<file path="src/rtl/abs_cmd_exec_pkg.sv">
// Shared constants for the abstract register-access responder.
// Holds the cmderr codes, the supported regno window and the FSM encodings.
package abs_cmd_exec_pkg;

   localparam int ABS_DATA_WIDTH = 32;
   localparam int CMD_REGNO_SIZE = 16;
   localparam int ABS_TMO_CYC    = 255;

   localparam logic [2:0] CMDERR_NONE       = 3'd0;
   localparam logic [2:0] CMDERR_BUSY       = 3'd1;
   localparam logic [2:0] CMDERR_NOTSUP     = 3'd2;
   localparam logic [2:0] CMDERR_EXCEPTION  = 3'd3;
   localparam logic [2:0] CMDERR_HALTRESUME = 3'd4;
   localparam logic [2:0] CMDERR_OTHER      = 3'd7;

   localparam logic [CMD_REGNO_SIZE-1:0] CSR_REGNO_HI = 16'h0FFF;
   localparam logic [CMD_REGNO_SIZE-1:0] GPR_REGNO_LO = 16'h1000;
   localparam logic [CMD_REGNO_SIZE-1:0] GPR_REGNO_HI = 16'h101F;

   localparam logic [1:0] ABS_IDLE = 2'd0;
   localparam logic [1:0] ABS_REQ  = 2'd1;
   localparam logic [1:0] ABS_DONE = 2'd2;

   // CSRs start at regno 0, so only the upper CSR bound needs checking.
   function automatic logic regno_supported(input logic [CMD_REGNO_SIZE-1:0] r);
      return (r <= CSR_REGNO_HI) || ((r >= GPR_REGNO_LO) && (r <= GPR_REGNO_HI));
   endfunction

endpackage

</file>
<file path="src/rtl/abs_cmd_exec.sv">
// Hart-side executor for debug abstract register-access commands: drives the
// core's debug register port, returns read data to data0 and tracks busy/cmderr.
module abs_cmd_exec
   import abs_cmd_exec_pkg::*;
#(
   parameter int DATA_WIDTH = ABS_DATA_WIDTH,
   parameter int REGNO_W    = CMD_REGNO_SIZE,
   parameter int TMO_CYC    = ABS_TMO_CYC
) (
   input  logic                  sys_clk,
   input  logic                  sys_rstn,
   input  logic                  cmd_update,
   input  logic                  cmd_type_ok,
   input  logic                  valid_reg_access,
   input  logic                  wr1_rd0,
   input  logic [REGNO_W-1:0]    regno,
   input  logic [DATA_WIDTH-1:0] write_data,
   input  logic                  hart_halted,
   input  logic [2:0]            cmderr_w1c,
   output logic                  dbg_reg_req,
   output logic                  dbg_reg_we,
   output logic [REGNO_W-1:0]    dbg_reg_addr,
   output logic [DATA_WIDTH-1:0] dbg_reg_wdata,
   input  logic                  dbg_reg_ack,
   input  logic                  dbg_reg_err,
   input  logic [DATA_WIDTH-1:0] dbg_reg_rdata,
   output logic                  data0_wr_en,
   output logic [DATA_WIDTH-1:0] data0_wr_data,
   output logic                  abs_busy,
   output logic [2:0]            abs_cmderr
);

   localparam logic [7:0] TMO_LAST = 8'(TMO_CYC - 1);

   logic [1:0]            state_r, state_s;
   logic [2:0]            cmderr_r, cmderr_s;
   logic [7:0]            tmo_cnt_r;
   logic                  req_r, we_r, busy_r, d0_en_r;
   logic [REGNO_W-1:0]    addr_r;
   logic [DATA_WIDTH-1:0] wdata_r, d0_data_r;
   logic                  accept_s, ack_hit_s, tmo_hit_s;

   // Next state and cmderr; any error set in this cycle overrides a same-cycle clear.
   always_comb begin
      state_s   = state_r;
      cmderr_s  = cmderr_r & ~cmderr_w1c;
      accept_s  = 1'b0;
      ack_hit_s = 1'b0;
      tmo_hit_s = 1'b0;
      case (state_r)
         ABS_IDLE: begin
            if (cmd_update && (cmderr_r == CMDERR_NONE)) begin
               if (!cmd_type_ok) begin
                  cmderr_s = CMDERR_NOTSUP;
               end else if (!valid_reg_access) begin
                  state_s = ABS_IDLE;
               end else if (!hart_halted) begin
                  cmderr_s = CMDERR_HALTRESUME;
               end else if (!regno_supported(regno)) begin
                  cmderr_s = CMDERR_NOTSUP;
               end else begin
                  accept_s = 1'b1;
                  state_s  = ABS_REQ;
               end
            end else begin
               state_s = ABS_IDLE;
            end
         end
         ABS_REQ: begin
            if (cmd_update && (cmderr_r == CMDERR_NONE)) begin
               cmderr_s = CMDERR_BUSY;
            end else begin
               state_s = ABS_REQ;
            end
            // An ack arriving on the timeout cycle still completes the access.
            if (dbg_reg_ack) begin
               ack_hit_s = 1'b1;
               state_s   = ABS_DONE;
               if (dbg_reg_err) begin
                  cmderr_s = CMDERR_EXCEPTION;
               end else begin
                  state_s = ABS_DONE;
               end
            end else if (tmo_cnt_r == TMO_LAST) begin
               tmo_hit_s = 1'b1;
               state_s   = ABS_DONE;
               cmderr_s  = CMDERR_OTHER;
            end else begin
               state_s = ABS_REQ;
            end
         end
         ABS_DONE: begin
            if (cmd_update && (cmderr_r == CMDERR_NONE)) begin
               cmderr_s = CMDERR_BUSY;
            end else begin
               state_s = ABS_IDLE;
            end
            state_s = ABS_IDLE;
         end
         default: begin
            state_s = ABS_IDLE;
         end
      endcase
   end

   // Registered state, port latches, timeout counter and data0 load pulse.
   always_ff @(posedge sys_clk or negedge sys_rstn) begin
      if (!sys_rstn) begin
         state_r   <= ABS_IDLE;
         cmderr_r  <= CMDERR_NONE;
         tmo_cnt_r <= 8'd0;
         req_r     <= 1'b0;
         we_r      <= 1'b0;
         busy_r    <= 1'b0;
         d0_en_r   <= 1'b0;
         addr_r    <= '0;
         wdata_r   <= '0;
         d0_data_r <= '0;
      end else begin
         state_r  <= state_s;
         cmderr_r <= cmderr_s;
         d0_en_r  <= 1'b0;
         if (accept_s) begin
            addr_r    <= regno;
            we_r      <= wr1_rd0;
            wdata_r   <= write_data;
            req_r     <= 1'b1;
            busy_r    <= 1'b1;
            tmo_cnt_r <= 8'd0;
         end
         if (state_r == ABS_REQ) begin
            if (ack_hit_s || tmo_hit_s) begin
               req_r <= 1'b0;
            end else begin
               tmo_cnt_r <= tmo_cnt_r + 8'd1;
            end
            if (ack_hit_s && !dbg_reg_err && !we_r) begin
               d0_en_r   <= 1'b1;
               d0_data_r <= dbg_reg_rdata;
            end
         end
         if (state_r == ABS_DONE) begin
            busy_r <= 1'b0;
         end
      end
   end

   assign dbg_reg_req   = req_r;
   assign dbg_reg_we    = we_r;
   assign dbg_reg_addr  = addr_r;
   assign dbg_reg_wdata = wdata_r;
   assign data0_wr_en   = d0_en_r;
   assign data0_wr_data = d0_data_r;
   assign abs_busy      = busy_r;
   assign abs_cmderr    = cmderr_r;

endmodule

</file>
<file path="config.mk">
export PLATFORM = asap7
export DESIGN_NAME = abs_cmd_exec
export DESIGN_NICKNAME = d
export VERILOG_FILES = /design/src/rtl/abs_cmd_exec_pkg.sv /design/src/rtl/abs_cmd_exec.sv
export SDC_FILE = /design/constraint.sdc
export NUM_CORES = 1
export LEC_CHECK = 0
export ABC_CLOCK_PERIOD_IN_PS = 240
export CAP_MARGIN = 10
export CORE_AREA = 1 1 13.8 14
export CORNER = BC
export DETAILED_ROUTE_END_ITERATION = 10
export DIE_AREA = 0 0 14.8 15
export DONT_BUFFER_PORTS = 1
export PLACE_DENSITY = 0.62
export SYNTH_ARGS = -nofsm -noshare
export SYNTH_HDL_FRONTEND = slang
export SYNTH_SLANG_ARGS = --single-unit
</file>
<file path="constraint.sdc">
# times in ps, capacitances in fF
create_clock -name sys_clk -period 240 [get_ports sys_clk]
set_input_delay 48 -clock sys_clk [delete_from_list [all_inputs] [get_ports sys_clk]]
set_output_delay 48 -clock sys_clk [all_outputs]
set_load 1 [all_outputs]
</file>
Word-level counts from Yosys, hierarchy flattened --
Cells that the tools add are included. W data, S select, Z words.
Word-level totals: register bits 97, input bits 92, output and inout port bits 87, logic and storage cells 74
Operators by class: add/sub/neg operators 1, $lt $le $gt $ge 3, equal/unequal tests 6, mux-type cells 39, bitwise operators 2, reduce and logical (&&, ||, !) cells 13
Operators by type and width (count):
- $mux W3 | 9
- $mux W8 | 3
- $mux W1 | 18
- $ge A16 B13 Y1 const B | 1
- $le A16 B12 Y1 const B | 1
- $le A16 B13 Y1 const B | 1
- $mux W2 | 7
- $pmux W3 S3 | 1
- $add A8 B1 Y8 const B | 1
- $eq A8 B8 Y1 const B | 1
- $ne A4 B4 Y1 const B | 2
- $logic_and A1 B1 Y1 | 4
- $pmux W2 S2 | 1
- $and A3 B3 Y3 | 1
- $logic_not A3 Y1 | 1
- $ne A3 B3 Y1 const B | 1
- $not A3 Y3 | 1
- $reduce_and A3 Y1 | 1
- $eq A2 B1 Y1 const B | 1
- $eq A2 B2 Y1 const B | 1
- $logic_not A1 Y1 | 2
- $logic_not A2 Y1 | 1
- $logic_or A1 B1 Y1 | 2
- $reduce_and A2 Y1 | 1
- $reduce_bool A2 Y1 | 1

Depth between registers and ports, before layout --
Gate-level depths: netlist of run 1.
depth in word-level cells 12, mapped depth 7, mapped depth without buffers 5

Worst setup path before layout of run 1 --
Ideal clock, no wire load.
path kind input-to-reg, start point input port regno[8], end point register addr_r[10] (netlist: dbg_reg_addr[10]), library setup time 14.6 ps, arrival time 188.5 ps, data required time 225.4 ps, setup slack 36.9 ps, stages 7, buffers on the path 2, cell sequence OR4x1 OA21x2 OR5x1 BUFx3 BUFx2 NAND2x1 OA21x2
Between the ends: longest elaborated chain between the ends 9, elaborated cells on any way between the ends 11, those cells by class 3 x order compare; 6 x mux; 2 x reduce/logical
RTL lines:
- start, declared | RTL line abs_cmd_exec.sv:16 | input logic [REGNO_W-1:0] regno,
- $ge A16 B13 Y1 / $le A16 B13 Y1 (equally long branches) | RTL line abs_cmd_exec_pkg.sv:26 | return (r <= CSR_REGNO_HI) || ((r >= GPR_REGNO_LO) && (r <= GPR_REGNO_HI));
- $logic_and A1 B1 Y1 | RTL line abs_cmd_exec_pkg.sv:26
- $logic_or A1 B1 Y1 * | RTL line abs_cmd_exec_pkg.sv:26
- $mux W1 * | RTL line abs_cmd_exec.sv:59 | end else if (!regno_supported(regno)) begin
- $mux W1 * | RTL line abs_cmd_exec.sv:57 | end else if (!hart_halted) begin
- $mux W1 * | RTL line abs_cmd_exec.sv:55 | end else if (!valid_reg_access) begin
- $mux W1 * | RTL line abs_cmd_exec.sv:53 | if (!cmd_type_ok) begin
- $mux W1 * | RTL line abs_cmd_exec.sv:52 | if (cmd_update && (cmderr_r == CMDERR_NONE)) begin
- $mux W1 * | RTL line abs_cmd_exec.sv:50 | case (state_r)
- end signal, assigned | RTL line abs_cmd_exec.sv:124 | addr_r <= regno;
- end, declared | RTL line abs_cmd_exec.sv:39 | logic [REGNO_W-1:0] addr_r;
Every way passes the cells marked *; elsewhere a longest branch is shown, timed or not. A chain may end at the register's enable or synchronous reset.

Final worst setup path of run 1 --
start point register cmderr_r[2] (netlist: abs_cmderr[2]), end point register tmo_cnt_r[2]
Between the ends: longest elaborated chain between the ends 7
RTL lines:
- start, declared | RTL line abs_cmd_exec.sv:36 | logic [2:0] cmderr_r, cmderr_s;
- start signal, assigned | RTL line abs_cmd_exec.sv:121 | cmderr_r <= cmderr_s;
- $logic_not A3 Y1 * | RTL line abs_cmd_exec.sv:52
- $logic_and A1 B1 Y1 * | RTL line abs_cmd_exec.sv:52
- $mux W1 * | RTL line abs_cmd_exec.sv:52
- $mux W1 * | RTL line abs_cmd_exec.sv:50
- $mux W8 * | RTL line abs_cmd_exec.sv:123 | if (accept_s) begin
- $mux W8 | RTL line abs_cmd_exec.sv:132 | if (ack_hit_s || tmo_hit_s) begin
- $mux W8 * | RTL line abs_cmd_exec.sv:131 | if (state_r == ABS_REQ) begin
- end signal, assigned | RTL line abs_cmd_exec.sv:135 | tmo_cnt_r <= tmo_cnt_r + 8'd1;
- end, declared | RTL line abs_cmd_exec.sv:37 | logic [7:0] tmo_cnt_r;
Marks and branches as above.

==> results of run 1 <==
==> path summary, 6_finish.rpt <==
| kind | startpoint | end | slack, ps | depth (start not counted) |
|---|---|---|---|---|
| min reg2reg | dbg_reg_req$_DFF_PN0_ | dbg_reg_req$_DFF_PN0_ | 40 | 1 |
| max in group asynchronous | sys_rstn | data0_wr_data[25]$_DFFE_PN0P_ | 185 | 1 |
| max reg2reg | abs_cmderr[2]$_DFF_PN0_ | tmo_cnt_r[2]$_DFF_PN0_ | 13 | 6 |
| min in group sys_clk | valid_reg_access | state_r[0]$_DFFE_PN0P_ | 5 | 3 |
| min | sys_rstn | dbg_reg_wdata[30]$_DFFE_PN0P_ | 4 | 1 |
| max | abs_cmderr[2]$_DFF_PN0_ | tmo_cnt_r[2]$_DFF_PN0_ | 13 | 6 |
==> per-layer routing <==
metal,share of wire [%],up-vias
M3,44,314
M2,34,2319
M4,12,122
M1,-,1586
M7,0,-
M6,0,0
M5,10,2
==> flip-flops by register name (all words and copies together) (netlist names) <==
| name | cells |
|---|---|
| data0_wr_en | 1 |
| abs_busy | 1 |
| dbg_reg_we | 1 |
| data0_wr_data | 32 |
| tmo_cnt_r | 8 |
| dbg_reg_req | 1 |
| state_r | 2 |
| abs_cmderr | 3 |
| dbg_reg_addr | 16 |
| dbg_reg_wdata | 32 |
==> layout by cell type, fill, tap and decap left out, drive strengths merged, types with 6 or more instances in the layout <==
cell,n
TIEHI,97
AND3,35
DFFASRHQN,97
NAND2,49
AO21,42
OR3,7
INV,112
OA211,6
OA21,52
BUF,71
==> metrics by stage <==
| stage | worst slack, ps | total power [mW] | util, % |
|---|---|---|---|
| after floorplan | 36.9 | 0.673 | - |
| after global placement | 18.5 | 0.686 | 43.5 |
| after detailed placement | 16.6 | 0.687 | 43.5 |
| after CTS | 13.1 | 1.10 | 47.1 |
| after global routing | 5.47 | 1.13 | 47.1 |
| final | 12.5 | 1.09 | 47.1 |
==> area by class of cell <==
class | count | share of cell area [%]
Sequential cell | 97 | 48.3
Multi-Input combinational cell | 218 | 27.2
Timing Repair Buffer | 59 | 6.26
Inverter | 109 | 6.26
Tie cell | 97 | 5.57
Tap cell | 94 | 3.60
Clock buffer | 12 | 1.97
Clock inverter | 4 | 0.804
==> kinds of logic after synthesis <==
| family | share of synthesized area [%] |
|---|---|
| DFF | 57.1 |
| other | 0.0680 |
| AOI/OAI and AO/OA | 16.8 |
| and+or+nand+nor | 15.2 |
| xor gates and xnor gates | 0.249 |
| buffers and inverters | 10.6 |
==> power breakdown <==
| part | total [mW] | internal [mW] | switching (mW) | leakage (nW) |
|---|---|---|---|---|
| sequential | 0.538 | 0.503 | 0.0356 | 11.1 |
| clock | 0.383 | 0.169 | 0.214 | 1.53 |
| combinational | 0.165 | 0.0792 | 0.0860 | 26.3 |
| total | 1.09 | 0.751 | 0.336 | 39.0 |
==> worst register-to-register path, stage by stage, from the launching register on <==
cell	delay [ps]
DFFASRHQNx1	47
AND4x1	34
NAND3x1	13
OR5x2	47
BUFx6f	26
OA211x2	39
AO21x2	18
==> results, run 1 <==
- The run finished with clean final reports.
- In this run, CTS created clock tree buffers numbering 9.
- The repair_antennas step left the layout with diodes totalling 0.
- STA puts the critical path data arrival time at 273 ps.
- The critical path is of the flip-flop to flip-flop type.
- The sum of M4 wire segment lengths after detailed routing is 162 um.
- Detailed routing placed a total of 574 um of wire on M3.
- The post-route netlist has 24.5% of its cells at a drive strength greater than 1.
- The area of the die is approximately 220 um^2.
- The total area of multi-input combinational cells is 20.7 um^2.
- The peak clock frequency supported by timing is 4400 MHz.
- The clock slew at the register clock pins of the worst setup and hold paths is 21 ps.
- After filler insertion, the fill cell instance count of the layout stands at ~800.
- At the pin with the least slew margin, the transition time is between 100 and 150 ps.
- After detailed routing, the average wire length per cell comes to about 1.9 um.
- The buffer levels on the longest clock path is 2.
- Dividing the synthesized area by the synthesized cell count gives 0.143 um^2.
- The max-capacitance violation count is 0.
- The area overhead of the layout relative to synthesis is 18.3%.
- The register area share after synthesis is between 50% and 60%.
- The die span in x is between 10 and 15 um.
- During I/O placement, the number of pins put on the boundary was ~180.
- After the last flow step, the layout net total stands at slightly below 700.
- Global routing consumed, on the M2 layer, roughly 15% of the routing resources.
- For this run, the number of standard cells in the final layout without fillers is 690.
- The number of register bits inferred by synthesis is between 90 and 100.
- The number of failing hold endpoints at the final stage is 0.
- Setup repair after global routing left no endpoint under its margin.
- Data on the critical path is required at its endpoint by 285 ps.
- The floorplan has 47 rows.
- The most numerous cell in the Yosys netlist is INVx1.
- The worst min-delay path category is primary input to async pin.
- Synthesis produced a netlist whose cell count is 450.
- The most frequently used flop master after synthesis is DFFASRHQNx1.
- The sort of element at the start of the critical path is a flip-flop.
- In this run the remaining antenna-violating nets after routing total 0.
- In this run, placement finished with an instance count of 624.
- Of the available clock period, the critical path in the final layout requires about 95%.
- The number of H-tree branching levels is 3.
- Detailed placement finished with a half-perimeter wire length of 953 um.
- The largest total area in the synthesized netlist belongs to DFFASRHQNx1.
- The via count is about 4300.
- The cell area after placement is around 70 um^2.
- The worst slack on hold paths is 4.40 ps.
- For this configuration, the core starts out at a cell density of between 30% and 40%.
- The critical path capture point type is a flip-flop.
- The via count of the first global-routing pass is 4160.
- In this run the vertical extent of the chip is about 15 um.
- CTS placed an instance of BUFx4 at the clock tree root.
- The final setup TNS is 0 ps.
- The fraction of registers with async set/reset is 100%.
- The mapped netlist covers approximately 64 um^2.
- The wire length of the first global-routing pass is ~2000 um.
- Counting every sink on the clock net gives 97.
- The number of distinct library cell variants in the gate-level netlist after synthesis is 27.
- The slowest stage of the critical path is the DFFASRHQNx1 cell.
- Dividing the detail-routed via count by the number of cells gives between 6 and 7.
- Setup violations remaining at the end of the flow were counted as 0.
- The detailed router put a total of 439 um of wire on M2.
- The worst vdd rail ir drop is 4.29 mV.
- The worst pin sits at a relative slew slack of 54.6%.
- The core region is 162 um^2.
- The DRC marker count from the first detailed-route iteration is 174.
- For the finished layout, the period the worst path requires is 227 ps.
- Along the worst path, the maximum fanout reaches 34.
- The critical path goes through AND4x1, NAND3x1, OR5x2, BUFx6f, OA211x2, AO21x2.
- In this design, the stage delay of the slowest critical-path cell is 47 ps.
- Global routing finished with a remaining overflow of 0.
- Yosys attributes the largest share of cell area to DFFASRHQNx1 (57%), OA21x2 (8.2%), INVx1 (7.4%).
- The number of post-CTS setup repair buffers is 0.
- Before antenna repair, the detailed router went through 4 iterations.
- Between clock sinks in the finished design, the worst skew comes to approximately 3.8 ps.
- Global routing consumed, on the M4 layer, around 3.2% of the routing resources.
- The number of max-slew violations in the final report is 0.
- The count of warnings emitted by yosys is 1.
- The wire length reported by the detailed router is between 1000 and 1500 um.
- The number of buffer and inverter instances along the worst setup path is 1.
- The all-layer global routing usage is under 10%.
- The placer congestion estimate is 0.562.
- Global routing consumed, on the M3 layer, approximately an eighth of the routing resources.
- The count of unresolved DRC violations after routing is 0.
- The kind of cell adding the most delay to the critical path is simple AND/OR/NAND/NOR gates.
- Of the post-synthesis cell area, the dominant cell type holds between 50 and 60%.
- At the later pin of the worst-skew pair, clock insertion delay measures approximately 49 ps.
- In this run the power density over the cells is about 14000 nW/um^2.
- The leakage power of the design is around 39 nW.
- Input and output buffers added on the ports amount to 0.
- The largest net degree at the start of global routing is 98.
- The peak-usage layer in the global routing report is M2.
- TritonCTS built the clock tree.
- Hold repair after CTS inserted 50 buffers.
- Sorting the synthesized cells by how often they occur yields INVx1 (109), DFFASRHQNx1 (97), OA21x2 (52), NAND2x1 (49), AO21x1 (39).
- In the final layout, flip-flops and latches occupy 36.8 um^2.
- With fillers left out, the area of the finished cells amounts to around 76 um^2.
Power figures use the tool's default switching activity.
==> run 2: changes to the inputs <==
- CORE_AREA: 1 1 13.8 14 -> 1 1 15.3 12.7
- DIE_AREA: 0 0 14.8 15 -> 0 0 16.3 13.7
==> results, run 2 (same netlist as run 1, synthesis figures left out) <==
- The kind of critical path is flip-flop to flip-flop.
- In the layout the commonest cells are INVx1 (109), DFFASRHQNx1 (97), TIEHIx1 (97).
- The proportion of power drawn by combinational gates is 15.3% (about the same).
- The number of optimization iterations in the first detailed-route pass came to 4 (unchanged).
- The final setup skew is 3.65 ps (-0.173 ps).
- The wire length reported by the detailed router is 1320 um (+0.76%).
- The maximum fanout count along the critical path is 15 (-56%).
- The wire length of the first global-routing pass is 2090 um (+2.8%).
- The final cycle utilization of the critical path came to 95.8% (+0.97 points).
- The all-layer global routing usage is 7.23% (+0.0091 points).
- The source-to-sink clock delay at the later pin of the worst-skew pair is 50 ps (about the same).
- The die span in x is 16.3 um (+10%).
- The via count of the first global-routing pass is 4162 (+0.048%).
- The final-stage net count is 686 (+0.44%).
- The final critical path time including I/O delays and setup is 230 ps (+2.32 ps).
- The total congestion overflow after global routing came to 0 (unchanged).
- The worst min-delay path endpoint is abs_cmderr[2]$_DFF_PN0_.
- The cell-internal power is 746 uW (-0.63%).
- The number of failing hold endpoints at the final stage is 0 (unchanged).
- The count of unresolved DRC violations after routing was 0 (unchanged).
- The via count was 4352 (+0.21%).
- The clock network fraction of design power is 34.7% (-0.6 points).
- The utilization after layout was 45.9% (-1.2 points).
- The power per cell area is 14200 nW/um^2 (-0.40%).
- The worst setup path is captured at a flip-flop.
- The startpoint identified for the worst hold timing path is cmderr_w1c[2].
- The core area is 166 um^2 (+2.3%).
- The ratio of cells with drive above 1 in the final layout came to 24.9% (+0.38 points).
- The leakage power of the design was 39.4 nW (+1.2%).
- The slew at the pin with the worst max-slew slack is 151 ps (+5.89 ps).
- The layer flagged by global routing as most heavily used is M2.
- The number of standard cells in the layout, taps in and fillers out is 685 (-0.72%).
- The normalized max-slew margin came to 52.7% (-1.8 points).
- The final antenna-violating net count is 0 (unchanged).
- The largest net degree at the start of global routing is 98 (unchanged).
- The sink count of the clock tree is 97 (unchanged).
- TritonCTS built the clock tree.
- The worst register-to-register path ends at dbg_reg_wdata[30]$_DFFE_PN0P_.
- The standard cell with the maximum stage delay on the critical path is DFFASRHQNx1.
- The number of max-slew violations in the final report is 0 (unchanged).
- The hold-fix buffer count after cts is 50 (unchanged).
- The number of buffers created by CTS is 9 (unchanged).
- The buffer levels on the longest clock path is 2 (unchanged).
- The DRC marker count from the first detailed-route iteration is 110 (-37%).
- The count of cells along the worst hold path is 2.
- The switching power is 333 uW (-0.74%).
- The number of post-CTS setup repair buffers is 0 (unchanged).
- The number of H-tree branching levels is 3 (unchanged).
- The critical path required time is 276 ps (-10 ps).
- The initial core utilization is 38.9% (-0.91 points).
- The antenna diode count is 0 (unchanged).
- The buffer type at the clock tree root is BUFx4.
- The die height came to 13.7 um (-8.7%).
- The half-perimeter wire length of the detailed placement result is 965 um (+1.3%).
- The fraction of M2 tracks used by global routing came to 15.0% (-0.039 points).
- The critical path data arrival time came to 266 ps (-7 ps).
- The count of input and output buffers is 0 (unchanged).
- The placer congestion estimate is 0.561 (-0.18%).
- The post-detailed-route wirelength per cell is 1.93 um (+1.5%).
- The run finished with clean final reports.
- The proportion of power drawn by flip-flops and latches was 49.9% (+0.4 points).
- The sort of element at the start of the critical path is a flip-flop.
- The global routing usage on M4 is 4.56% (+1.3 points).
- The cell count after placement is 618 (-0.96%).
- The switching part of the total power is 30.9% (about the same).
- The worst vdd rail ir drop was 5.54 mV (+29%).
- The clock slew at the register clock pins of the worst setup and hold paths is 22 ps (about the same).
- The area growth from synthesis to layout is 18.0%.
- The peak clock frequency supported by timing is 4350 MHz (-1.0%).
- The final setup TNS came to 0 ps (unchanged).
- The startpoint of the worst register-to-register path is abs_cmderr[2]$_DFF_PN0_.
- The cell count of the worst reg-to-reg path is 7 (+1).
- The M3 layer usage reported by global route came to 12.8% (-0.071 points).
- The total I/O pin count is 179 (unchanged).
- The commonest non-fill, non-tap cell in the layout is INVx1.
- The total of endpoints with negative setup slack in the final report is 0 (unchanged).
- The worst min-delay path category is primary input to flip-flop.
- The number of core rows was 43 (-8.5%).
- The critical path goes through AND4x1, NAND3x1, OR5x2, BUFx6f, BUFx3, NAND2x1, OA21x2.
- The setup slack of the worst register-to-register path came to 10 ps (-2 ps).
- The longest individual stage delay on the worst path was 48 ps (about the same).
- Setup repair after global routing left no endpoint under its margin.
- The max-capacitance violation count came to 0 (unchanged).
- The post-detailed-route via-to-cell ratio is 6.35 (+0.94%).
- The area of the die was 223 um^2 (+0.59%).
-- run 2: cell type report --
cell class	instances	area, um^2
fillers	828	89.6
flip-flops and latches	97	36.8
multi-input cells	218	20.7
repair buffers	62	5.07
inverters	109	4.77
tie cells	97	4.24
well taps	86	2.51
clock buffers	12	1.46
clock inverters	4	0.379
-- run 2: metal layers --
| metal | vias to the layer above | routed length, um |
|---|---|---|
| M1 | 1592 | - |
| M2 | 2312 | 456 |
| M3 | 324 | 570 |
| M4 | 124 | 181 |
| M5 | 0 | 110 |
| M6 | 0 | 0 |
| M7 | - | 0 |
-- run 2: per-stage QoR --
| step | setup WS, ps | power (mW) | cell area, um^2 | hold WS, ps |
|---|---|---|---|---|
| detailed placement | 14.5 | 0.688 | 70.3 | 34.2 |
| floorplan | 36.9 | 0.673 | 68.5 | 31.1 |
| global route | 3.96 | 1.12 | 75.9 | 1.42 |
| finish | 10.2 | 1.08 | 75.9 | 4.40 |
| CTS | 9.99 | 1.09 | 75.9 | 2.76 |
| global placement | 15.2 | 0.686 | 70.3 | 35.6 |
-- run 2: how the worst max path moves through the flow --
stage | end | start | cells after the start
after floorplan | dbg_reg_addr[10]$_DFFE_PN0P_ | regno[8] | 7
after global placement | tmo_cnt_r[2]$_DFF_PN0_ | cmd_update | 6
after detailed placement | tmo_cnt_r[2]$_DFF_PN0_ | cmd_update | 6
after CTS | tmo_cnt_r[2]$_DFF_PN0_ | abs_cmderr[2]$_DFF_PN0_ | 6
after global routing | tmo_cnt_r[2]$_DFF_PN0_ | abs_cmderr[2]$_DFF_PN0_ | 6
final | dbg_reg_wdata[30]$_DFFE_PN0P_ | abs_cmderr[2]$_DFF_PN0_ | 7
-- run 2: power groups by stage --
| stage | combinational (mW) | sequential (mW) | clock (mW) |
|---|---|---|---|
| 3_5_place_dp | 0.135 | 0.553 | 0 |
| 2_1_floorplan | 0.124 | 0.548 | 0 |
| 3_3_place_gp | 0.134 | 0.552 | 0 |
| 5_1_grt | 0.177 | 0.542 | 0.399 |
| 4_1_cts | 0.166 | 0.539 | 0.384 |
| 6_report | 0.166 | 0.539 | 0.375 |
-- run 2: worst max-delay path, delay by kind of cell (launching register included) --
kind | cells | cell delay (ps)
AND/OR/NAND/NOR | 4 | 102
flip-flops | 1 | 48
buffers and inverters | 2 | 43
AO/OA/AOI/OAI | 1 | 17
